Note: the PDK is modified. The flow below ran on IHP SG13G2 with a modified .lib file, in which the cells' delays, pin capacitances and power were randomly rescaled. The results are therefore not those of the original IHP SG13G2. The other PDK files (.lef, .gds, wire RC) are unchanged.

### config.mk
export PLATFORM = ihp-sg13g2
export DESIGN_NAME = fetch_unit_flat
export DESIGN_NICKNAME = d
export VERILOG_FILES = /design/src/rtl/fetch_pkg.sv /design/src/rtl/fetch_unit_if.sv /design/src/rtl/fetch_unit_fifo.sv /design/src/rtl/fetch_unit.sv /design/src/flat_wrapper.sv
export SDC_FILE = /design/constraint.sdc
export NUM_CORES = 1
export LEC_CHECK = 0
export ABC_AREA = 0
export BUFFER_PORTS_ARGS = -buffer_cell sg13g2_buf_2
export CAP_MARGIN = 20
export CORE_MARGIN = 18
export CORE_UTILIZATION = 50
export DETAILED_ROUTE_END_ITERATION = 10
export HOLD_SLACK_MARGIN = 0.12
export LIB_FILES = /design/modified/sg13g2_stdcell_typ_1p20V_25C.lib
export PLACE_DENSITY_LB_ADDON = 0.15
export SLEW_MARGIN = 20
export SYNTH_ARGS = -nofsm -noshare
export SYNTH_HDL_FRONTEND = slang
export SYNTH_HIERARCHICAL = 1
export SYNTH_SLANG_ARGS = --single-unit
### constraint.sdc
create_clock -name clk -period 2.12 [get_ports clk]
set_input_delay 0 -clock clk [delete_from_list [all_inputs] [get_ports clk]]
set_output_delay 0 -clock clk [all_outputs]
set_load 0.05 [all_outputs]
### src/rtl/fetch_pkg.sv
// Shared constants for the instruction fetch slice.
package fetch_pkg;
  localparam int unsigned INSTR_BYTES      = 4;
  localparam logic [31:0] NOP_INSTR        = 32'h0000_0013;
  localparam logic [31:0] RESET_PC_DEFAULT = 32'h0000_0000;
endpackage

### src/rtl/fetch_unit_if.sv
// Fetch-to-decode valid/ready handshake carrying an instruction and its byte address.
interface fetch_unit_if #(
  parameter int unsigned DATA_WIDTH = 32
) ();
  logic                  out_valid;
  logic                  out_ready;
  logic [DATA_WIDTH-1:0] out_instr;
  logic [DATA_WIDTH-1:0] out_pc;

  modport master (output out_valid, output out_instr, output out_pc, input out_ready);
  modport slave  (input out_valid, input out_instr, input out_pc, output out_ready);
endinterface

### src/rtl/fetch_unit_fifo.sv
// Power-of-two circular buffer of {pc, instr} entries with synchronous flush.
module fetch_fifo #(
  parameter int unsigned DEPTH = 2,
  parameter int unsigned WIDTH = 64
) (
  input  logic                       clk,
  input  logic                       rst,
  input  logic                       push,
  input  logic                       pop,
  input  logic                       flush,
  input  logic [WIDTH-1:0]           wdata,
  output logic [WIDTH-1:0]           rdata,
  output logic                       full,
  output logic                       empty,
  output logic [$clog2(DEPTH):0]     count
);
  localparam int unsigned AW = $clog2(DEPTH);

  logic [WIDTH-1:0] mem [DEPTH];
  logic [AW-1:0]    head_q;
  logic [AW-1:0]    tail_q;
  logic [AW:0]      count_q;

  always_ff @(posedge clk) begin
    if (rst || flush) begin
      head_q  <= '0;
      tail_q  <= '0;
      count_q <= '0;
    end else begin
      if (push) begin
        mem[tail_q] <= wdata;
        tail_q      <= tail_q + 1'b1;
      end
      if (pop) begin
        head_q <= head_q + 1'b1;
      end
      unique case ({push, pop})
        2'b10:   count_q <= count_q + 1'b1;
        2'b01:   count_q <= count_q - 1'b1;
        default: count_q <= count_q;
      endcase
    end
  end

  assign rdata = mem[head_q];
  assign count = count_q;
  assign full  = (count_q == (AW+1)'(DEPTH));
  assign empty = (count_q == '0);
endmodule

### src/rtl/fetch_unit.sv
// Fetch controller: owns the PC, reads combinational imem, buffers words toward decode.
module fetch_unit
  import fetch_pkg::*;
#(
  parameter int unsigned          DATA_WIDTH = 32,
  parameter int unsigned          DEPTH      = 2,
  parameter logic [DATA_WIDTH-1:0] RESET_PC  = DATA_WIDTH'(RESET_PC_DEFAULT)
) (
  input  logic                  clk,
  input  logic                  rst,
  output logic [DATA_WIDTH-1:0] imem_addr,
  input  logic [DATA_WIDTH-1:0] imem_rdata,
  input  logic                  redirect_valid,
  input  logic [DATA_WIDTH-1:0] redirect_pc,
  fetch_unit_if.master          dec
);
  localparam int unsigned CW = $clog2(DEPTH) + 1;

  logic [DATA_WIDTH-1:0]   pc_q;
  logic                    push;
  logic                    pop;
  logic                    full;
  logic                    empty;
  logic [CW-1:0]           count;
  logic [2*DATA_WIDTH-1:0] head;

  assign imem_addr = pc_q;
  assign pop       = dec.out_valid & dec.out_ready;
  // A pop frees the slot this same edge, so a full FIFO still accepts a word.
  assign push      = ~redirect_valid & (~full | pop);

  always_ff @(posedge clk) begin
    if (rst) begin
      pc_q <= RESET_PC;
    end else if (redirect_valid) begin
      pc_q <= redirect_pc & ~(DATA_WIDTH'(INSTR_BYTES - 1));
    end else if (push) begin
      pc_q <= pc_q + DATA_WIDTH'(INSTR_BYTES);
    end
  end

  fetch_fifo #(
    .DEPTH (DEPTH),
    .WIDTH (2 * DATA_WIDTH)
  ) u_fifo (
    .clk   (clk),
    .rst   (rst),
    .push  (push),
    .pop   (pop),
    .flush (redirect_valid),
    .wdata ({pc_q, imem_rdata}),
    .rdata (head),
    .full  (full),
    .empty (empty),
    .count (count)
  );

  always_comb begin
    dec.out_valid = ~empty;
    dec.out_instr = DATA_WIDTH'(NOP_INSTR);
    dec.out_pc    = '0;
    if (!empty) begin
      dec.out_instr = head[DATA_WIDTH-1:0];
      dec.out_pc    = head[2*DATA_WIDTH-1:DATA_WIDTH];
    end
  end

  count_in_range: assert property (@(posedge clk) disable iff (rst)
    (count <= CW'(DEPTH)) && (full == (count == CW'(DEPTH))));
endmodule

### src/flat_wrapper.sv
// flat-port wrapper written by rule: the top's interface ports become plain ports
module fetch_unit_flat import fetch_pkg::*;
#(
  parameter int unsigned          DATA_WIDTH = 32,
  parameter int unsigned          DEPTH      = 2,
  parameter logic [DATA_WIDTH-1:0] RESET_PC  = DATA_WIDTH'(RESET_PC_DEFAULT)
)
  (clk, rst, imem_addr, imem_rdata, redirect_valid, redirect_pc, dec_out_valid, dec_out_instr, dec_out_pc, dec_out_ready);
  fetch_unit_if #(.DATA_WIDTH(DATA_WIDTH)) dec_i ();
  input  logic clk;
  input  logic rst;
  output logic [DATA_WIDTH-1:0] imem_addr;
  input  logic [DATA_WIDTH-1:0] imem_rdata;
  input  logic redirect_valid;
  input  logic [DATA_WIDTH-1:0] redirect_pc;
  output wire logic [$bits(dec_i.out_valid)-1:0] dec_out_valid;
  output wire logic [$bits(dec_i.out_instr)-1:0] dec_out_instr;
  output wire logic [$bits(dec_i.out_pc)-1:0] dec_out_pc;
  input wire logic [$bits(dec_i.out_ready)-1:0] dec_out_ready;
  assign dec_out_valid = dec_i.out_valid;
  assign dec_out_instr = dec_i.out_instr;
  assign dec_out_pc = dec_i.out_pc;
  assign dec_i.out_ready = dec_out_ready;
  fetch_unit #(.DATA_WIDTH(DATA_WIDTH), .DEPTH(DEPTH), .RESET_PC(RESET_PC)) u_core (.clk(clk), .rst(rst), .imem_addr(imem_addr), .imem_rdata(imem_rdata), .redirect_valid(redirect_valid), .redirect_pc(redirect_pc), .dec(dec_i));
endmodule
### ihp-sg13g2_excerpts/config.mk
# Excerpt of ihp-sg13g2/config.mk
# The design's config.mk overrides what is set with ?=.
export DONT_USE_CELLS += \
sg13g2_lgcp_1 \
sg13g2_sighold \
sg13g2_slgcp_1 \
sg13g2_dfrbp_2
export IO_PLACER_V ?= Metal2
export IO_PLACER_H ?= Metal3
export MIN_ROUTING_LAYER    ?= Metal2
export MAX_ROUTING_LAYER    ?= Metal5
### ihp-sg13g2_excerpts/tech.lef
# Excerpt of ihp-sg13g2/lef/sg13g2_tech.lef
LAYER Metal1
  TYPE ROUTING ;
  DIRECTION HORIZONTAL ;
  PITCH 0.42 ;
  WIDTH 0.16 ;
END Metal1
LAYER Metal2
  TYPE ROUTING ;
  DIRECTION VERTICAL ;
  PITCH 0.48 ;
  WIDTH 0.20 ;
END Metal2
LAYER Metal3
  TYPE ROUTING ;
  DIRECTION HORIZONTAL ;
  PITCH 0.42 ;
  WIDTH 0.20 ;
END Metal3
LAYER Metal4
  TYPE ROUTING ;
  DIRECTION VERTICAL ;
  PITCH 0.48 ;
  WIDTH 0.20 ;
END Metal4
LAYER Metal5
  TYPE ROUTING ;
  DIRECTION HORIZONTAL ;
  PITCH 0.42 ;
  WIDTH 0.20 ;
END Metal5
# Excerpt of ihp-sg13g2/lef/sg13g2_stdcell.lef
SITE CoreSite
  CLASS CORE ;
  SIZE 0.48 BY 3.78 ;
END CoreSite
### ihp-sg13g2_excerpts/setRC.tcl
# Excerpt of ihp-sg13g2/setRC.tcl
# Resistance in kohm and capacitance in pF, per um of wire. Final timing uses extracted values instead.
set_layer_rc -layer Metal2 -resistance 2.53519E-03 -capacitance 1.69121E-04
set_layer_rc -layer Metal3 -resistance 1.54329E-03 -capacitance 1.82832E-04
set_layer_rc -layer Metal4 -resistance 6.31424E-04 -capacitance 1.66454E-04
set_layer_rc -layer Metal5 -resistance 6.84051E-04 -capacitance 8.57431E-05
set_wire_rc -signal -resistance 2.07259E-03 -capacitance 1.73072E-04
set_wire_rc -clock -resistance 2.48603E-03 -capacitance 1.44812E-04
### ihp-sg13g2_excerpts/modified/cells.lib
/* Modified .lib (not the original IHP SG13G2 values) */
/* An excerpt, not the whole library; the values are the modified ones that the flow read. It holds,
   for a selection of cell families, the type with the most instances after synthesis (run 1). Some
   cells of the worst setup path after layout (run 1) are included. Delay tables are given for some
   arcs of that path, cut to the rows and columns near its slews and loads. Where several tables fit
   an arc's edges, the slowest sets its delay; tables that set no delay on this path are left out.
   The other tables are samples, cut to their first index points. Everything else is left out. */
/* /design/modified/sg13g2_stdcell_typ_1p20V_25C.lib (modified) */
library (sg13g2_stdcell_typ_1p20V_25C) {
  delay_model : table_lookup;
  capacitive_load_unit (1,pf);
  leakage_power_unit : "1pW";
  time_unit : "1ns";
  voltage_unit : "1V";
  nom_voltage : 1.2;
  power_lut_template (POWER_7x7ds1) {
    variable_1 : input_transition_time;
    variable_2 : total_output_net_capacitance;
  }
  lu_table_template (TIMING_DELAY_7x7ds1) {
    variable_1 : input_net_transition;
    variable_2 : total_output_net_capacitance;
  }
  power_lut_template (passive_POWER_7x1ds1) {
    variable_1 : input_transition_time;
  }
  cell (sg13g2_a21oi_1) {
    area : 9.072;
    cell_leakage_power : 43.5013;
    pin (Y) {
      direction : "output";
      function : "!((A1*A2)+B1)";
    }
    pin (A1) {
      direction : "input";
      capacitance : 0.00259197;
    }
    pin (A2) {
      direction : "input";
      capacitance : 0.00262256;
    }
    pin (B1) {
      direction : "input";
      capacitance : 0.00247533;
    }
  }
  cell (sg13g2_a221oi_1) {
    area : 14.5152;
    pin (Y) {
      direction : "output";
      function : "!((A1*A2)+(B1*B2)+C1)";
      timing () {
        related_pin : "B1";
        timing_sense : negative_unate;
        timing_type : combinational;
        when : "(A1 * !A2 * B2 * !C1)";
        cell_fall (TIMING_DELAY_7x7ds1) {
          index_1 ("0.0186, 0.0966");
          index_2 ("0.001, 0.0234");
          values ( \
            "0.0571234, 0.175679", \
            "0.096544, 0.228584" \
          );
        }
      }
    }
    pin (A1) {
      direction : "input";
      capacitance : 0.00255123;
    }
    pin (A2) {
      direction : "input";
      capacitance : 0.00258212;
    }
    pin (B1) {
      direction : "input";
      capacitance : 0.0025151;
    }
    pin (B2) {
      direction : "input";
      capacitance : 0.00259771;
    }
    pin (C1) {
      direction : "input";
      capacitance : 0.00245607;
    }
  }
  cell (sg13g2_and2_1) {
    area : 9.072;
    cell_leakage_power : 66.0528;
    pin (X) {
      direction : "output";
      function : "(A*B)";
    }
    pin (A) {
      direction : "input";
      capacitance : 0.00279682;
    }
    pin (B) {
      direction : "input";
      capacitance : 0.00278973;
    }
  }
  cell (sg13g2_and4_1) {
    area : 14.5152;
    pin (X) {
      direction : "output";
      function : "(A*B*C*D)";
      timing () {
        related_pin : "B";
        timing_sense : positive_unate;
        timing_type : combinational;
        cell_rise (TIMING_DELAY_7x7ds1) {
          index_1 ("0.0966, 0.174");
          index_2 ("0.001, 0.0234");
          values ( \
            "0.194737, 0.298276", \
            "0.223894, 0.329245" \
          );
        }
      }
    }
    pin (A) {
      direction : "input";
      capacitance : 0.00260675;
    }
    pin (B) {
      direction : "input";
      capacitance : 0.00274537;
    }
    pin (C) {
      direction : "input";
      capacitance : 0.00274031;
    }
    pin (D) {
      direction : "input";
      capacitance : 0.00274907;
    }
  }
  cell (sg13g2_buf_1) {
    area : 7.2576;
    cell_leakage_power : 71.7061;
    pin (X) {
      direction : "output";
      function : "A";
    }
    pin (A) {
      direction : "input";
      capacitance : 0.00210495;
    }
  }
  cell (sg13g2_dfrbpq_1) {
    area : 48.9888;
    cell_leakage_power : 382.887;
    pin (Q) {
      direction : "output";
      function : "IQ";
      timing () {
        related_pin : "CLK";
        timing_sense : non_unate;
        timing_type : rising_edge;
        cell_rise (TIMING_DELAY_7x7ds1) {
          index_1 ("0.0186, 0.0966, 0.174");
          index_2 ("0.0234, 0.039");
          values ( \
            "0.241496, 0.28871", \
            "0.283075, 0.330416", \
            "0.310923, 0.358251" \
          );
        }
      }
    }
    pin (CLK) {
      direction : "input";
      capacitance : 0.00252041;
      internal_power () {
        rise_power (passive_POWER_7x1ds1) {
          index_1 ("0.0186, 0.0966");
          values ( \
            "0.0184482, 0.017803" \
          );
        }
      }
    }
    pin (D) {
      direction : "input";
      capacitance : 0.00129185;
    }
    pin (RESET_B) {
      direction : "input";
      capacitance : 0.00462886;
    }
    ff (IQ,IQN) {
      clear : "RESET_B'";
      clocked_on : "CLK";
      next_state : "D";
    }
  }
  cell (sg13g2_dlygate4sd3_1) {
    area : 16.3296;
    pin (X) {
      direction : "output";
      function : "A";
      timing () {
        related_pin : "A";
        timing_sense : positive_unate;
        timing_type : combinational;
        cell_fall (TIMING_DELAY_7x7ds1) {
          index_1 ("0.0966, 0.174, 0.3294");
          index_2 ("0.001, 0.0234");
          values ( \
            "0.345784, 0.412949", \
            "0.376867, 0.444086", \
            "0.42924, 0.496456" \
          );
        }
      }
    }
    pin (A) {
      direction : "input";
      capacitance : 0.00139663;
    }
  }
  cell (sg13g2_inv_1) {
    area : 5.4432;
    cell_leakage_power : 36.5419;
    pin (Y) {
      direction : "output";
      function : "!(A)";
      timing () {
        related_pin : "A";
        timing_sense : negative_unate;
        timing_type : combinational;
        cell_rise (TIMING_DELAY_7x7ds1) {
          index_1 ("0.0186, 0.0966, 0.174");
          index_2 ("0.001, 0.0234");
          values ( \
            "0.0230325, 0.0950845", \
            "0.0446134, 0.142664", \
            "0.0553944, 0.180354" \
          );
        }
      }
    }
    pin (A) {
      direction : "input";
      capacitance : 0.00240866;
    }
  }
  cell (sg13g2_mux2_1) {
    area : 18.144;
    cell_leakage_power : 110.853;
    pin (X) {
      direction : "output";
      function : "(!S*A0)+(S*A1)";
      timing () {
        related_pin : "A0";
        timing_sense : positive_unate;
        timing_type : combinational;
        cell_rise (TIMING_DELAY_7x7ds1) {
          index_1 ("0.0186, 0.0966");
          index_2 ("0.001, 0.0234");
          values ( \
            "0.0653205, 0.123709", \
            "0.0946831, 0.153347" \
          );
        }
      }
      internal_power () {
        related_pin : "S";
        rise_power (POWER_7x7ds1) {
          index_1 ("0.0186, 0.0966, 0.174");
          index_2 ("0.001, 0.0234, 0.039");
          values ( \
            "0.0173366, 0.0180636, 0.0181161", \
            "0.0171622, 0.0178523, 0.0179638", \
            "0.0171026, 0.0176574, 0.0177751" \
          );
        }
      }
    }
    pin (A0) {
      direction : "input";
      capacitance : 0.00225225;
    }
    pin (A1) {
      direction : "input";
      capacitance : 0.00233653;
    }
    pin (S) {
      direction : "input";
      capacitance : 0.00409075;
    }
  }
  cell (sg13g2_nand2_1) {
    area : 7.2576;
    cell_leakage_power : 39.8103;
    pin (Y) {
      direction : "output";
      function : "!(A*B)";
    }
    pin (A) {
      direction : "input";
      capacitance : 0.00222217;
    }
    pin (B) {
      direction : "input";
      capacitance : 0.00229315;
    }
  }
  cell (sg13g2_nand4_1) {
    area : 10.8864;
    pin (Y) {
      direction : "output";
      function : "!(A*B*C*D)";
      timing () {
        related_pin : "D";
        timing_sense : negative_unate;
        timing_type : combinational;
        cell_fall (TIMING_DELAY_7x7ds1) {
          index_1 ("0.0966, 0.174");
          index_2 ("0.0234, 0.039, 0.0648");
          values ( \
            "0.307384, 0.437669, 0.652745", \
            "0.332242, 0.463097, 0.67814" \
          );
        }
      }
    }
    pin (A) {
      direction : "input";
      capacitance : 0.00221069;
    }
    pin (B) {
      direction : "input";
      capacitance : 0.00231796;
    }
    pin (C) {
      direction : "input";
      capacitance : 0.00233238;
    }
    pin (D) {
      direction : "input";
      capacitance : 0.00230949;
    }
  }
  cell (sg13g2_nor2b_1) {
    area : 9.072;
    cell_leakage_power : 65.129;
    pin (Y) {
      direction : "output";
      function : "!(A+!B_N)";
      timing () {
        related_pin : "A";
        timing_sense : negative_unate;
        timing_type : combinational;
        cell_rise (TIMING_DELAY_7x7ds1) {
          index_1 ("0.0186, 0.0966");
          index_2 ("0.001, 0.0234, 0.039");
          values ( \
            "0.0332027, 0.158003, 0.242761", \
            "0.0547589, 0.191158, 0.276024" \
          );
        }
      }
      internal_power () {
        related_pin : "B_N";
        rise_power (POWER_7x7ds1) {
          index_1 ("0.0186, 0.0966");
          index_2 ("0.001, 0.0234");
          values ( \
            "0.00484608, 0.00503185", \
            "0.00473543, 0.00497321" \
          );
        }
      }
    }
    pin (A) {
      direction : "input";
      capacitance : 0.00242649;
    }
    pin (B_N) {
      direction : "input";
      capacitance : 0.00188072;
    }
  }
  cell (sg13g2_o21ai_1) {
    area : 9.072;
    cell_leakage_power : 67.1192;
    pin (Y) {
      direction : "output";
      function : "!((A1+A2)*B1)";
      timing () {
        related_pin : "A1";
        timing_sense : negative_unate;
        timing_type : combinational;
        cell_rise (TIMING_DELAY_7x7ds1) {
          index_1 ("0.0186, 0.0966, 0.174");
          index_2 ("0.001, 0.0234, 0.039");
          values ( \
            "0.0701836, 0.234808, 0.347533", \
            "0.100116, 0.268834, 0.381856", \
            "0.119578, 0.297953, 0.411389" \
          );
        }
      }
    }
    pin (A1) {
      direction : "input";
      capacitance : 0.00269724;
    }
    pin (A2) {
      direction : "input";
      capacitance : 0.00267248;
    }
    pin (B1) {
      direction : "input";
      capacitance : 0.0025677;
    }
  }
  cell (sg13g2_or2_1) {
    area : 9.072;
    cell_leakage_power : 57.4475;
    pin (X) {
      direction : "output";
      function : "(A+B)";
      timing () {
        related_pin : "B";
        timing_sense : positive_unate;
        timing_type : combinational;
        cell_fall (TIMING_DELAY_7x7ds1) {
          index_1 ("0.3294, 0.6408");
          index_2 ("0.001, 0.0234");
          values ( \
            "0.2293, 0.321935", \
            "0.289398, 0.390933" \
          );
        }
      }
    }
    pin (A) {
      direction : "input";
      capacitance : 0.00264156;
    }
    pin (B) {
      direction : "input";
      capacitance : 0.00245792;
    }
  }
  cell (sg13g2_tiehi) {
    area : 7.2576;
    cell_leakage_power : 24.3878;
    pin (L_HI) {
      direction : "output";
      function : "1";
    }
  }
  cell (sg13g2_xnor2_1) {
    area : 14.5152;
    cell_leakage_power : 74.0115;
    pin (Y) {
      direction : "output";
      function : "!(A^B)";
      timing () {
        related_pin : "A";
        timing_sense : non_unate;
        timing_type : combinational;
        cell_rise (TIMING_DELAY_7x7ds1) {
          index_1 ("0.0186, 0.0966, 0.174");
          index_2 ("0.001, 0.0234");
          values ( \
            "0.0511323, 0.17523", \
            "0.0770215, 0.205468", \
            "0.0931044, 0.231585" \
          );
        }
      }
    }
    pin (A) {
      direction : "input";
      capacitance : 0.00618397;
    }
    pin (B) {
      direction : "input";
      capacitance : 0.00559714;
    }
  }
}
Results with the modified .lib:
# Word level (Yosys, flattened, before mapping)
# Memory sizes are Yosys's and may differ from the RTL's. A register that Yosys moved wholly into a read port is not among the register bits.
# Cells that the tools add are included.
[classes] n_addsub=5 n_bitwise=6 reduce_logical=5 mux=10 eq_ne=3
[op_table] cell="32-bit two-way mux" count=4
[op_table] cell="32-bit by 3-bit adder with 32-bit output, second input constant" count=1
[op_table] cell="1-bit two-way mux" count=5
[op_table] cell="2-bit equality test, second input constant" count=2
[op_table] cell="2-bit case mux with 2 select lines" count=1
[op_table] cell="2-bit nonzero test" count=2
[op_table] cell="1-bit NOT" count=3
[op_table] cell="1-bit adder, second input constant" count=2
[op_table] cell="2-bit by 1-bit adder with 2-bit output, second input constant" count=1
[op_table] cell="1-bit bitwise AND" count=2
[op_table] cell="2-bit by 1-bit equality test with 1-bit output, second input constant" count=1
[op_table] cell="2-bit logical NOT" count=1
[op_table] cell="2-bit OR reduction" count=1
[op_table] cell="2-bit by 1-bit subtractor with 2-bit output, second input constant" count=1
[op_table] cell="1-bit logical OR" count=1
[op_table] cell="1-bit OR" count=1
[word_totals] output_inout_bits=97 word_cells=35 in_bits=68 memories=1 regBits=36 ram_bits=128
[memory_table] name="u_core.u_fifo.mem" depth=2 width=64 rd=1 rd_ports_with_merged_regs=1 wr=1 line_no="fetch_unit_fifo.sv:19" source="logic [WIDTH-1:0] mem [DEPTH];"

# Longest topological paths before layout
# Gate-level depths: netlist (run 1).
[logic_depth] depth_word=8 ltp_mapped=10 ltp_nobuf=8

# Cells and area by module
# Netlist (run 1), hierarchy kept.
[by_module_without_submodules] module="fetch_fifo" instances=1 cells_per_inst=367 area_per_inst_um2=10888.2
[by_module_without_submodules] module="fetch_unit" instances=1 cells_per_inst=303 area_per_inst_um2=4067.8

# Worst setup path after synthesis (run 1)
# OpenSTA, ideal clock, no wires.
[synth_timing] path_type="register to register" from="register u_core.pc_q[6] (netlist: u_core/imem_addr[6])" to="register u_core.pc_q[21] (netlist: u_core/imem_addr[21])" setup_ns=0.139 synth_period_minus_slack_ns=1.400 path_buffers=1 arrival_ns=1.261 path_stages_with_launch=7 path_slack_ns=0.720 path_cell_list="dfrbpq_1 and4_1 nand4_1 buf_4 nor4_1 mux2_1 nor3_1"
[synth_via] elab_chain_cells=3
[synth_lines] element="start: declaration" line_no="fetch_unit.sv:19" source="logic [DATA_WIDTH-1:0] pc_q;"
[synth_lines] element="start signal: assignment" line_no="fetch_unit.sv:36" source="pc_q <= redirect_pc & ~(DATA_WIDTH'(INSTR_BYTES - 1));"
[synth_lines] element="start signal: assignment" line_no="fetch_unit.sv:38" source="pc_q <= pc_q + DATA_WIDTH'(INSTR_BYTES);"
[synth_lines] element="32-bit by 3-bit adder with 32-bit output" line_no="fetch_unit.sv:38"
[synth_lines] element="32-bit two-way mux" line_no="fetch_unit.sv:37" source="end else if (push) begin"
[synth_lines] element="32-bit two-way mux" line_no="fetch_unit.sv:35" source="end else if (redirect_valid) begin"
# No other way between the ends. The select of a mux whose other input is x is not followed.
# A chain may end at the register's enable or synchronous reset.

# Final worst setup path (run 1)
[layout_timing] from="register u_core.pc_q[3] (netlist: u_core/imem_addr[3])" to="register u_core.pc_q[15] (netlist: u_core/imem_addr[15])"
# Same word-level chain as after synthesis.

# Use of the excerpt's cells after synthesis (run 1)
[synth_cell_usage] cell="mux2_1" count=194 area_um2=3519.9
[synth_cell_usage] cell="dfrbpq_1" count=163 area_um2=7985.2
[synth_cell_usage] cell="nor2b_1" count=69 area_um2=626.0
[synth_cell_usage] cell="buf_1" count=26 area_um2=188.7
[synth_cell_usage] cell="a21oi_1" count=23 area_um2=208.7
[synth_cell_usage] cell="o21ai_1" count=23 area_um2=208.7
[synth_cell_usage] cell="xnor2_1" count=17 area_um2=246.8
[synth_cell_usage] cell="nand2_1" count=16 area_um2=116.1
[synth_cell_usage] cell="inv_1" count=13 area_um2=70.8
[synth_cell_usage] cell="and2_1" count=7 area_um2=63.5
[synth_cell_usage] cell="nand4_1" count=6 area_um2=65.3
[synth_cell_usage] cell="or2_1" count=4 area_um2=36.3
[synth_cell_usage] cell="a221oi_1" count=3 area_um2=43.5
[synth_cell_usage] cell="and4_1" count=3 area_um2=43.5
[synth_cell_usage] cell="tiehi" count=2 area_um2=14.5
[synth_cell_usage] cell="other types (20)" count=101 area_um2=1518.6
[synth_cell_usage] cell="total" count=670 area_um2=14956.0

# Slew, load and delay along the final worst setup path (run 1)
# With extracted wires. A load is pins plus wire; the timer also models wire resistance, so a delay can differ from the table's value at that load.
[layout_launch] path_type="register to register" launch_clk_at_ns=0.2988
[layout_arcs] cell="dfrbpq_1" arc="CLK to Q" edge_in_out="rise to rise" input_wire_delay_ns=0.0000 input_transition_ns=0.0212 output_load_pF=0.0318 cell_delay_ns=0.2681 out_arrival_ns=0.5670
[layout_arcs] cell="and4_1" arc="B to X" edge_in_out="rise to rise" input_wire_delay_ns=0.0004 input_transition_ns=0.1466 output_load_pF=0.0133 cell_delay_ns=0.2709 out_arrival_ns=0.8383
[layout_arcs] cell="nand4_1" arc="D to Y" edge_in_out="rise to fall" input_wire_delay_ns=0.0002 input_transition_ns=0.0968 output_load_pF=0.0288 cell_delay_ns=0.3516 out_arrival_ns=1.1901
[layout_arcs] cell="or2_1" arc="B to X" edge_in_out="fall to fall" input_wire_delay_ns=0.0009 input_transition_ns=0.3591 output_load_pF=0.0113 cell_delay_ns=0.2778 out_arrival_ns=1.4688
[layout_arcs] cell="o21ai_1" arc="A1 to Y" edge_in_out="fall to rise" input_wire_delay_ns=0.0001 input_transition_ns=0.0782 output_load_pF=0.0044 cell_delay_ns=0.1185 out_arrival_ns=1.5874
[layout_arcs] cell="a221oi_1" arc="B1 to Y" edge_in_out="rise to fall" input_wire_delay_ns=0.0000 input_transition_ns=0.0931 output_load_pF=0.0046 cell_delay_ns=0.1156 out_arrival_ns=1.7031
[layout_arcs] cell="dlygate4sd3_1" arc="A to X" edge_in_out="fall to fall" input_wire_delay_ns=0.0000 input_transition_ns=0.1071 output_load_pF=0.0029 cell_delay_ns=0.3557 out_arrival_ns=2.0588
[layout_path_end] arrival_ns=2.0588 required_ns=2.2936 path_slack_ns=0.2348

Results with the modified .lib:
==> metrics.md, run 1 <==
| Metric | Value |
|---|---|
| Status | `finished, violations left` |
| Violated checks | `max-fanout violations` |
| Combinational Power Share | `between 10% and 20%` |
| Synth top area share | `a little over half` |
| Largest buffer count on any clock path | `3` |
| Post-synth top flop | `dfrbpq_1` |
| Total power | `roughly 15 mW` |
| Hold endpoint | `u_core/u_fifo/head_q$_SDFFE_PP0P_` |
| Final instance area | `a little over 0.02 mm2` |
| Xor and xnor fraction of the mapped netlist area | `about 2.2%` |
| Crit. End Element | `flop` |
| GR peak layer | `Metal2` |
| Ant. Diodes | `0` |
| Area Growth Syn to Fin | `34.7%` |
| Max-fanout violation count | `1` |
| I/O Buffers | `160` |
| Worst r2r src | `u_core/imem_addr[3]$_SDFFE_PP0P_` |
| # setup viols final | `0` |
| Biggest area consumer among synthesized cells | `dfrbpq_1` |
| Reg2reg setup slack | `about 230 ps` |
| Largest net degree at the start of global routing | `17` |
| Hold path start | `dec_out_ready` |
| Residual DRC | `0` |
| Synth top area cells | `dfrbpq_1 (53%), mux2_1 (24%), nor2b_1 (4.2%)` |
| Min-Delay Path Class | `input port to flop` |
| CTS root buf | `buf_8` |
| Nets | `~1200` |
| Net Sw Frac | `10.5%` |
| Setup Buffers After CTS | `0` |
| CTS Sinks | `roughly 160` |
| VDD IR max | `roughly 23 mV` |
| Worst Max-Slew Pin Slew | `359 ps` |
| Metal2 Usage GRT | `between 20 and 25%` |
| Leak | `367 nW` |
| Die height | `209 um` |
| Drt first-iter violations | `roughly 280` |
| CTS tree | `done` |
| WHS Path Cells | `5` |
| Wire length per cell | `25.0 um` |
| Power Density | `around 750 mW/mm2` |
| Clk pin slew, worst setup/hold paths | `around 20 ps` |
| Sequential area share after synthesis | `around 53%` |
| GRT Residual Overflow | `0` |
| Hold buffers post-CTS | `between 80 and 90` |
| Post-synthesis mux area share | `24.1%` |
| Share of layout cells above drive strength 1 | `between 15 and 20%` |
| Part of the power in the clock network | `34.6%` |
| Die Width | `approximately 210 um` |
| RSZ-0062 raised after global routing | `no` |
| Max Fclk | `approximately 530 MHz` |
| Switch Pwr | `about 1.6 mW` |
| Crit Path Category | `flop to flop` |
| Synth Register Bits | `163` |
| Die Area | `around 0.044 mm2` |
| Slew Limit Fails | `0` |
| WL Metal2 | `15.6 mm` |
| Main combinational cell family by area after synthesis | `multiplexers` |
| Metal4 Routed Length | `672 um` |
| Crit path time final | `~1900 ps` |
| First-pass detailed-route iteration total | `4` |
| HPWL Detailed | `roughly 21 mm` |
| GRT Metal3 Usage | `roughly 14%` |
| Simple-gate share of the synthesized area | `10.6%` |
| Post-synthesis cell type count | `35` |
| Wire length of the first global-routing pass | `between 40 and 50 mm` |
| Yosys warns | `5` |
| Cell Int Power | `approximately 14 mW` |
| GRT Util Overall | `between 8 and 9%` |
| Post-route ant nets | `0` |
| Startpoint types | `flop` |
| Top post-synthesis cells by count | `mux2_1 (194), dfrbpq_1 (163), nor2b_1 (69)` |
| Final hold violations | `0` |
| Io pins | `165` |
| Compound-gate portion of the synthesized area | `under 10%` |
| H-tree levels | `5` |
| Final Routed Wirelength | `slightly below 30 mm` |
| Final core occ | `a little under 70%` |
| Tapcells | `0` |
| Initial Utilization | `approximately 51%` |
| Final period util | `roughly nine tenths` |
| Worst path max stage delay | `about 360 ps` |
| Register share of total power | `between 50% and 60%` |
| Metal3 WL post-DR | `around 13 mm` |
| Critical path's slowest cell | `dlygate4sd3_1` |
| Cell count after synthesis | `670` |
| Std-Cell Rows | `45` |
| Vias in the first global route | `6648` |
| Core ar. | `a little under 0.03 mm2` |
| Syn_area_per_cell | `22.3 um2` |
| Clock Skew | `3.77 ps` |
| Synthesized cell area | `about 0.015 mm2` |
| Routing usage on Metal4 | `less than 1%` |
| Worst EP arrival | `just over 2000 ps` |
| Post_cts resized | `0` |
| RR Endpoint | `u_core/imem_addr[15]$_SDFFE_PP0P_` |
| Worst-Skew Late Latency | `~300 ps` |
| Fin Setup TNS | `0 ps` |
| R2R cell count | `6` |
| Worst-path cell chain | `and4_1, nand4_1, or2_1, o21ai_1, a221oi_1, dlygate4sd3_1` |
| Crit-path max FO | `6` |
| Global placement routability congestion | `0.550` |
| Num CTS Buffers | `around 50` |
| MaxCap Viol Count | `0` |
| Count leader, synth | `mux2_1` |
| Fillcell total | `1314` |
| Initial antenna violation count | `0` |
| Via/cell ratio | `roughly 5.3` |
| Via count | `6100` |
| Post-DP Area | `roughly 0.017 mm2` |
| Max_slew headroom | `between 80 and 90%` |
| Worst path required time | `roughly 2300 ps` |
## critical path, delay by kind of cell (launching register included)
kind / cells / cell delay [ps]
AND/OR/NAND/NOR: 3 / 900
buffers and inverters: 1 / 360
AO/OA/AOI/OAI: 2 / 240
flip-flops: 1 / 270
## cell usage in the layout, fill, tap and decap left out, types with 3 or more instances in the layout
cell type / n
mux2_1: 194
buf_2: 164
dfrbpq_1: 163
tiehi: 163
dlygate4sd3_1: 86
nor2b_1: 69
buf_1: 60
buf_8: 33
o21ai_1: 23
a21oi_1: 23
nor2_1: 17
xnor2_1: 17
nor3_1: 17
buf_16: 16
nand2_1: 16
inv_1: 13
nand3_1: 11
nor4_1: 9
and2_1: 7
nand4_1: 6
xor2_1: 6
tielo: 6
or2_1: 4
mux2_2: 4
nor2_2: 3
and4_1: 3
a221oi_1: 3
## registers in the layout (all words and copies together), names as in the netlist, named ones only
name,cells
u_core/u_fifo/count,2
u_core/imem_addr,30
u_core/u_fifo/head_q,1
u_core/u_fifo/tail_q,1
u_core/u_fifo/mem,128
## worst max path at each step
stage,start,end,slack [ps],cells after the start
detailed placement,u_core/u_fifo/count[0]$_SDFFE_PP0P_,u_core/u_fifo/mem[1][16]$_DFFE_PP_,290,9
global placement,u_core/u_fifo/count[0]$_SDFFE_PP0P_,u_core/u_fifo/mem[1][13]$_DFFE_PP_,360,9
global route,u_core/u_fifo/count[0]$_SDFFE_PP0P_,u_core/u_fifo/mem[1][18]$_DFFE_PP_,60,9
finish,u_core/imem_addr[3]$_SDFFE_PP0P_,u_core/imem_addr[15]$_SDFFE_PP0P_,230,6
floorplan,u_core/imem_addr[6]$_SDFFE_PP0P_,u_core/imem_addr[21]$_SDFFE_PP0P_,720,6
CTS,u_core/imem_addr[3]$_SDFFE_PP0P_,u_core/imem_addr[16]$_SDFFE_PP0P_,260,6
## kinds of logic after synthesis
logic type	count (synthesis)
AND/OR/NAND/NOR	172
XOR/XNOR	23
other	3
multiplexers	198
AO/OA/AOI/OAI	53
buffers and inverters	58
flip-flops	163
## stage by stage
step / hold slack [ps] / setup WS (ps) / instances
4_1_cts: 157 / 263 / 1150
3_5_place_dp: 167 / 292 / 1012
2_1_floorplan: 104 / 720 / 836
3_3_place_gp: 165 / 358 / 1012
5_1_grt: 166 / 61.1 / 1150
6_report: 177 / 235 / 1150
## metal layers
| metal | up-vias | part of all wire (%) |
|---|---|---|
| Metal4 | 2 | 2.3 |
| Metal2 | 2722 | 54 |
| Metal3 | 113 | 44 |
| Metal1 | 3263 | - |
| Metal5 | - | 0.017 |
## area by class of cell
class                   instances  area, um2  area share (%)
flip-flops and latches        163       7990            39.6
multi-input cells             446       6030            29.9
repair buffers                307       3300            16.4
clock buffers                  52       1530            7.60
tie cells                     169       1230            6.09
inverters                      13       70.8           0.351
## power by group through the flow
stage | sequential [mW] | combinational [mW] | clock, mW
after floorplan | 8.28 | 1.16 | 0
after global placement | 8.28 | 1.48 | 0
after detailed placement | 8.29 | 1.48 | 0
after CTS | 8.25 | 1.67 | 5.30
after global routing | 8.28 | 1.76 | 5.44
final | 8.24 | 1.67 | 5.25
Note: power is estimated with default switching activity, not from simulation.
==> run 2: changes to the inputs <==
--- a/config.mk
+++ b/config.mk
@@ -17,5 +17,4 @@
 export SLEW_MARGIN = 20
 export SYNTH_ARGS = -nofsm -noshare
 export SYNTH_HDL_FRONTEND = slang
-export SYNTH_HIERARCHICAL = 1
 export SYNTH_SLANG_ARGS = --single-unit
Results with the modified .lib:
==> metrics.md, run 2 <==
| Metric | Value |
|---|---|
| Via/cell ratio | `5.22 (was 5.30)` |
| Initial Utilization | `50.9% (was 51.0%)` |
| Via count | `6198 (was 6100)` |
| Crit Path Category | `flop to flop (unchanged)` |
| Drt first-iter violations | `178 (was 278)` |
| Final core occ | `69.9% (was 68.7%)` |
| # setup viols final | `0 (unchanged)` |
| Worst Slack Setup Final | `279 ps (was 235 ps)` |
| HPWL Detailed | `20.8 mm (was 20.7 mm)` |
| CTS Sinks | `159 (was 163)` |
| Metal4 Routed Length | `318 um (was 672 um)` |
| Min-Delay Path Class | `input port to flop (unchanged)` |
| Crit. End Element | `flop (unchanged)` |
| Clk pin slew, worst setup/hold paths | `20 ps (about the same)` |
| Global placement routability congestion | `0.537 (was 0.550)` |
| Critical Path Start | `u_core.imem_addr[9]$_SDFFE_PP0P_ (was u_core/imem_addr[3]$_SDFFE_PP0P_)` |
| First-pass detailed-route iteration total | `4 (unchanged)` |
| Tapcells | `0 (unchanged)` |
| Violated checks | `max-fanout violations (unchanged)` |
| Final Routed Wirelength | `28.4 mm (was 28.8 mm)` |
| Residual DRC | `0 (unchanged)` |
| GRT Util Overall | `9.11% (was 8.87%)` |
| Biggest register | `u_core.u_fifo.mem (was u_core/u_fifo/mem)` |
| RSZ-0062 raised after global routing | `no (unchanged)` |
| Wire length of the first global-routing pass | `44.1 mm (was 45.1 mm)` |
| Post-DP Area | `0.0166 mm2 (was 0.0172 mm2)` |
| Synthesized cell area | `0.0142 mm2 (was 0.0150 mm2)` |
| Fillcell total | `1279 (was 1314)` |
| Worst Max-Slew Pin Slew | `542 ps (was 359 ps)` |
| Synth top area cells | `dfrbpq_1 (55%), mux2_1 (15%), a21oi_1 (5.4%) (was dfrbpq_1 (53%), mux2_1 (24%), nor2b_1 (4.2%))` |
| Die height | `205 um (was 209 um)` |
| Std-Cell Rows | `44 (was 45)` |
| Final period util | `86.8% (was 88.9%)` |
| Worst path required time | `2290 ps (about the same)` |
| Switch Pwr | `1.57 mW (was 1.59 mW)` |
| DP Cell Count | `1053 (was 1012)` |
| WL Metal2 | `15.6 mm (about the same)` |
| Biggest area consumer among synthesized cells | `dfrbpq_1 (unchanged)` |
| Worst r2r src | `u_core.imem_addr[9]$_SDFFE_PP0P_ (was u_core/imem_addr[3]$_SDFFE_PP0P_)` |
| Io pins | `165 (unchanged)` |
| Wire length per cell | `23.9 um (was 25.0 um)` |
| Register area | `0.00779 mm2 (was 0.00799 mm2)` |
| Part of the power in the clock network | `35.6% (was 34.6%)` |
| Worst EP arrival | `2010 ps (was 2060 ps)` |
| Share of layout cells above drive strength 1 | `18.3% (was 19.3%)` |
| Commonest non-fill, non-tap cells in the layout | `dfrbpq_1 (159), tiehi (159), buf_2 (159), mux2_1 (115), dlygate4sd3_1 (85) (was mux2_1 (194), buf_2 (164), dfrbpq_1 (163), tiehi (163), dlygate4sd3_1 (86))` |
| Worst-Skew Late Latency | `300 ps (about the same)` |
| Initial antenna violation count | `0 (unchanged)` |
| Max_slew headroom | `78.4% (was 85.7%)` |
| Post-synth top flop | `dfrbpq_1 (unchanged)` |
| Slew Limit Fails | `0 (unchanged)` |
| Layout Cells excl Fill | `1188 (was 1150)` |
| Multi-input combinational cell area | `0.00559 mm2 (was 0.00603 mm2)` |
| Crit path time final | `1840 ps (was 1890 ps)` |
| Core ar. | `0.0279 mm2 (was 0.0293 mm2)` |
| Final instance area | `0.0195 mm2 (was 0.0201 mm2)` |
| Crit-path max FO | `8 (was 6)` |
| Metal3 WL post-DR | `12.6 mm (about the same)` |
| Hold path start | `imem_rdata[26] (was dec_out_ready)` |
| Startpoint types | `flop (unchanged)` |
| Max Fclk | `543 MHz (was 530 MHz)` |
| Largest net degree at the start of global routing | `17 (unchanged)` |
| Net Sw Frac | `10.8% (was 10.5%)` |
| CTS root buf | `buf_8 (unchanged)` |
| Die Width | `205 um (was 209 um)` |
| Syn_area_per_cell | `19.5 um2 (was 22.3 um2)` |
| I/O Buffers | `158 (was 160)` |
| CTS tree | `done (unchanged)` |
| Power Density | `747 mW/mm2 (was 753 mW/mm2)` |
| Ant. Diodes | `0 (unchanged)` |
| Synth top area share | `54.8% (was 53.4%)` |
| Fin Setup TNS | `0 ps (unchanged)` |
| Cell count after synthesis | `731 (was 670)` |
| Nets | `1257 (was 1217)` |
| Largest buffer count on any clock path | `3 (unchanged)` |
| H-tree levels | `5 (unchanged)` |
| GRT Residual Overflow | `0 (unchanged)` |
| MaxCap Viol Count | `0 (unchanged)` |
| Cell Int Power | `13.0 mW (was 13.6 mW)` |
| Count leader, synth | `dfrbpq_1 (was mux2_1)` |
| Setup Buffers After CTS | `0 (unchanged)` |
| Vias in the first global route | `6620 (was 6648)` |
| Max-fanout violation count | `1 (unchanged)` |
| Sequential area share after synthesis | `54.8% (was 53.4%)` |
| Leak | `339 nW (was 367 nW)` |
| Max FFs per register | `124 (was 128)` |
| Post_cts resized | `0 (unchanged)` |
| Synth Register Bits | `159 (was 163)` |
| Clock Skew | `5.28 ps (was 3.77 ps)` |
| Final hold violations | `0 (unchanged)` |
| Place WS | `566 ps (was 292 ps)` |
| Combinational Power Share | `9.5% (was 11.0%)` |
| Yosys warns | `1 (was 5)` |
| Area Growth Syn to Fin | `37.2% (was 34.7%)` |
| Top post-synthesis cells by count | `dfrbpq_1 (159), mux2_1 (115), a21oi_1 (84) (was mux2_1 (194), dfrbpq_1 (163), nor2b_1 (69))` |
| Num CTS Buffers | `49 (unchanged)` |
| Post-route ant nets | `0 (unchanged)` |
| Register share of total power | `54.8% (was 54.3%)` |
| VDD IR max | `10.5 mV (was 23.5 mV)` |
| Post-synthesis cell type count | `34 (was 35)` |
| Status | `finished, violations left (unchanged)` |
| Die Area | `0.0419 mm2 (was 0.0437 mm2)` |
[run 2: cell types whose count changed after synthesis, sizes merged, moves of 8 or more]
| cell | before | now |
|---|---|---|
| mux2 | 198 | 117 |
| nand2 | 16 | 80 |
| a21oi | 23 | 86 |
| o21ai | 23 | 40 |
| nand2b | 2 | 64 |
| nor3 | 17 | 8 |
| xnor2 | 17 | 25 |
| nor2b | 69 | 1 |
| nor2 | 20 | 10 |
| buf | 45 | 70 |
[run 2: critical path, cell delays in order, from the launching register on]
cell           delay (ps)
dfrbpq_1              270
and4_1                270
nand2b_1              260
buf_1                 170
nor4_1                180
xnor2_1               120
a21oi_1               100
dlygate4sd3_1         330
[run 2: per-stage QoR]
stage          hold slack [ps]  power, mW
6_report                   189       14.6
5_1_grt                    156       14.9
4_1_cts                    164       14.6
3_5_place_dp               140       9.23
3_3_place_gp               137       9.20
2_1_floorplan              118       8.90
[run 2: cell type report]
type / count / share of cell area [%]
Multi-Input combinational cell: 485 / 28.7
Timing Repair Buffer: 317 / 17.2
Sequential cell: 159 / 39.9
Inverter: 14 / 0.418
Clock buffer: 50 / 7.75
Tie cell: 163 / 6.06
[run 2: routing by layer]
| layer | part of all wire (%) | vias to the layer above | global-route usage [%] |
|---|---|---|---|
| Metal5 | 0.035 | - | 0 |
| Metal4 | 1.1 | 3 | 0 |
| Metal3 | 44 | 73 | 14.3 |
| Metal2 | 55 | 2739 | 23.2 |
| Metal1 | - | 3383 | - |
[run 2: power by group through the flow]
stage	Sequential [mW]	Combinational [mW]	Clock, mW
finish	7.99	1.39	5.20
global route	8.03	1.48	5.38
CTS	7.99	1.39	5.24
detailed placement	8.03	1.19	0
global placement	8.02	1.18	0
floorplan	8.02	0.878	0
[run 2: repair_timing]
| action | in CTS | in global routing |
|---|---|---|
| hold endpoints to repair | 104 | 0 |
| hold buffers | 85 | 0 |
| setup endpoints to repair | 0 | 0 |
[run 2: cells by family (layout without fill, tap and decap cells)]
family          after synthesis  in the layout  synth area share, %
flops                       159            159                 54.8
other cells                   2            163                0.102
mux                         117            117                 14.9
compound gates              130            130                 8.52
xor+xnor                     29             29                 2.96
simple gates                209            209                 12.9
buf+inv                      85            381                 5.83
[run 2: path summary, 6_finish.rpt]
| path | end | slack (ps) | depth (start not counted) |
|---|---|---|---|
| min reg2reg | u_core.u_fifo.mem[1][38]$_DFFE_PP_ | 300 | 2 |
| max reg2reg | u_core.imem_addr[28]$_SDFFE_PP0P_ | 280 | 7 |
| min | u_core.u_fifo.mem[0][26]$_DFFE_PP_ | 190 | 3 |
| max | u_core.imem_addr[28]$_SDFFE_PP0P_ | 280 | 7 |
==> run 3: changes to the inputs <==
==> constraint.sdc (replaced) <==
create_clock -name clk -period 1.8 [get_ports clk]
set_input_delay 0 -clock clk [delete_from_list [all_inputs] [get_ports clk]]
set_output_delay 0 -clock clk [all_outputs]
set_load 0.05 [all_outputs]
Results with the modified .lib:
==> metrics.md, run 3 (synthesis gave the netlist of run 2 again) <==
| Metric | Value |
|---|---|
| Ant. Diodes | `0 (unchanged)` |
| Worst Slack Setup Final | `300 ps (was 279 ps)` |
| Io pins | `165 (unchanged)` |
| GRT Residual Overflow | `0 (unchanged)` |
| Area Growth Syn to Fin | `35.3% (was 37.2%)` |
| H-tree levels | `5 (unchanged)` |
| Worst path required time | `1960 ps (was 2290 ps)` |
| Final core occ | `68.9% (was 69.9%)` |
| Tapcells | `0 (unchanged)` |
| RSZ-0062 raised after global routing | `no (unchanged)` |
| Std-Cell Rows | `44 (unchanged)` |
| # setup viols final | `0 (unchanged)` |
| Status | `finished, violations left (unchanged)` |
| Clk pin slew, worst setup/hold paths | `20 ps (about the same)` |
| Crit path time final | `1500 ps (was 1840 ps)` |
| Hold buffers post-CTS | `67 (was 85)` |
| Clock Skew | `5.48 ps (was 5.28 ps)` |
| Initial antenna violation count | `0 (unchanged)` |
| Biggest register | `u_core.u_fifo.mem (unchanged)` |
| Fillcell total | `1294 (was 1279)` |
| Post-route ant nets | `0 (unchanged)` |
| Final period util | `83.3% (was 86.8%)` |
| Worst r2r src | `u_core.imem_addr[2]$_SDFFE_PP0P_ (was u_core.imem_addr[9]$_SDFFE_PP0P_)` |
| Reg2reg setup slack | `300 ps (was 280 ps)` |
| Critical Path Sink | `u_core.imem_addr[25]$_SDFFE_PP0P_ (was u_core.imem_addr[28]$_SDFFE_PP0P_)` |
| Largest buffer count on any clock path | `3 (unchanged)` |
| Via/cell ratio | `5.23 (was 5.22)` |
| Crit-path max FO | `8 (unchanged)` |
| First-pass detailed-route iteration total | `4 (unchanged)` |
| Min-Delay Path Class | `input port to flop (unchanged)` |
| CTS Sinks | `159 (unchanged)` |
| Fin Setup TNS | `0 ps (unchanged)` |
| Worst EP arrival | `1660 ps (was 2010 ps)` |
| Core ar. | `0.0279 mm2 (unchanged)` |
| Initial Utilization | `50.9% (unchanged)` |
| Die height | `205 um (unchanged)` |
| VDD IR max | `11.9 mV (was 10.5 mV)` |
| Die Width | `205 um (unchanged)` |
| Max Fclk | `667 MHz (was 543 MHz)` |
| CTS root buf | `buf_8 (unchanged)` |
| Most common cell after layout, fill and taps aside | `buf_2` |
| Global placement routability congestion | `0.540 (was 0.537)` |
| Drt first-iter violations | `214 (was 178)` |
| Min Hold Slack | `188 ps (was 189 ps)` |
| Largest net degree at the start of global routing | `17 (unchanged)` |
| Share of layout cells above drive strength 1 | `18.8% (was 18.3%)` |
| Wire length per cell | `23.8 um (was 23.9 um)` |
| Max_slew headroom | `83.0% (was 78.4%)` |
| Worst-Skew Late Latency | `300 ps (about the same)` |
| Violated checks | `max-fanout violations (unchanged)` |
| DP Cell Count | `1052 (was 1053)` |
| Crit. End Element | `flop (unchanged)` |
| Post_cts resized | `0 (unchanged)` |
| Nets | `1238 (was 1257)` |
| Worst Max-Slew Pin Slew | `427 ps (was 542 ps)` |
| Via count | `6117 (was 6198)` |
| Die Area | `0.0419 mm2 (unchanged)` |
| Leak | `343 nW (was 339 nW)` |
| Critical Path Start | `u_core.imem_addr[2]$_SDFFE_PP0P_ (was u_core.imem_addr[9]$_SDFFE_PP0P_)` |
| Vias in the first global route | `6644 (was 6620)` |
| Max-fanout violation count | `1 (unchanged)` |
| Power Density | `889 mW/mm2 (was 747 mW/mm2)` |
| Layout Cells excl Fill | `1169 (was 1188)` |
| Crit Path Category | `flop to flop (unchanged)` |
| Slew Limit Fails | `0 (unchanged)` |
| HPWL Detailed | `20.9 mm (was 20.8 mm)` |
| MaxCap Viol Count | `0 (unchanged)` |
| Startpoint types | `flop (unchanged)` |
| Final hold violations | `0 (unchanged)` |
| I/O Buffers | `158 (unchanged)` |
| RR Endpoint | `u_core.imem_addr[25]$_SDFFE_PP0P_ (was u_core.imem_addr[28]$_SDFFE_PP0P_)` |
| R2R cell count | `6 (was 7)` |
| Residual DRC | `0 (unchanged)` |
| GRT Util Overall | `9.00% (was 9.11%)` |
| CTS tree | `done (unchanged)` |
| Num CTS Buffers | `49 (unchanged)` |
| Commonest non-fill, non-tap cells in the layout | `buf_2 (160), dfrbpq_1 (159), tiehi (159), mux2_1 (115), a21oi_1 (84) (was dfrbpq_1 (159), tiehi (159), buf_2 (159), mux2_1 (115), dlygate4sd3_1 (85))` |
| Final Routed Wirelength | `27.9 mm (was 28.4 mm)` |
| Max FFs per register | `124 (unchanged)` |
| Wire length of the first global-routing pass | `43.8 mm (was 44.1 mm)` |
| Setup Buffers After CTS | `0 (unchanged)` |
| Place WS | `253 ps (was 566 ps)` |
run 3: changes by cell type in the layout (fill, tap and decap cells not counted), sizes merged:
cell and delta:
buf -1, dlygate4sd3 -18
run 3: how the worst min path moves through the flow:
| stage | from | to | slack, ps | depth (start not counted) |
|---|---|---|---|---|
| 6_report | imem_rdata[30] | u_core.u_fifo.mem[0][30]$_DFFE_PP_ | 190 | 3 |
| 5_1_grt | imem_rdata[26] | u_core.u_fifo.mem[0][26]$_DFFE_PP_ | 160 | 3 |
| 4_1_cts | imem_rdata[30] | u_core.u_fifo.mem[0][30]$_DFFE_PP_ | 160 | 3 |
| 3_5_place_dp | rst | flop | 160 | 2 |
| 3_3_place_gp | rst | u_core.u_fifo.count[1]$_SDFFE_PP0P_ | 160 | 2 |
| 2_1_floorplan | imem_rdata[0] | u_core.u_fifo.mem[0][0]$_DFFE_PP_ | 120 | 1 |
run 3: layer usage:
metal,global-route usage (%),wire length (um),up-vias
Metal1,-,-,3342
Metal4,0.107,510,0
Metal3,14.6,12500,76
Metal5,0,0,-
Metal2,22.2,14900,2699
run 3: stage by stage:
| stage | power (mW) | area, um2 |
|---|---|---|
| global placement | 10.8 | 16600 |
| floorplan | 10.5 | 15400 |
| detailed placement | 10.9 | 16600 |
| global route | 17.4 | 19200 |
| finish | 17.1 | 19200 |
| CTS | 17.1 | 19200 |
run 3: critical path, stage by stage (launching register included):
cell and delay, ps:
dfrbpq_1 290, and4_1 220, o21ai_1 220, buf_1 160
nor4_1 240, xnor2_1 140, a21oi_2 90
run 3: power by group:
group | internal [mW] | switching, mW
sequential | 9.22 | 0.195
combinational | 1.01 | 0.559
clock | 5.03 | 1.09
total | 15.3 | 1.84
run 3: cell type report:
cell class / count / area [um2] / share of cell area, %
Inverter: 14 / 81.6 / 0.424
Sequential cell: 159 / 7790 / 40.5
Clock buffer: 50 / 1510 / 7.86
Multi-Input combinational cell: 485 / 5590 / 29.1
Tie cell: 163 / 1180 / 6.15
Timing Repair Buffer: 298 / 3080 / 16.0
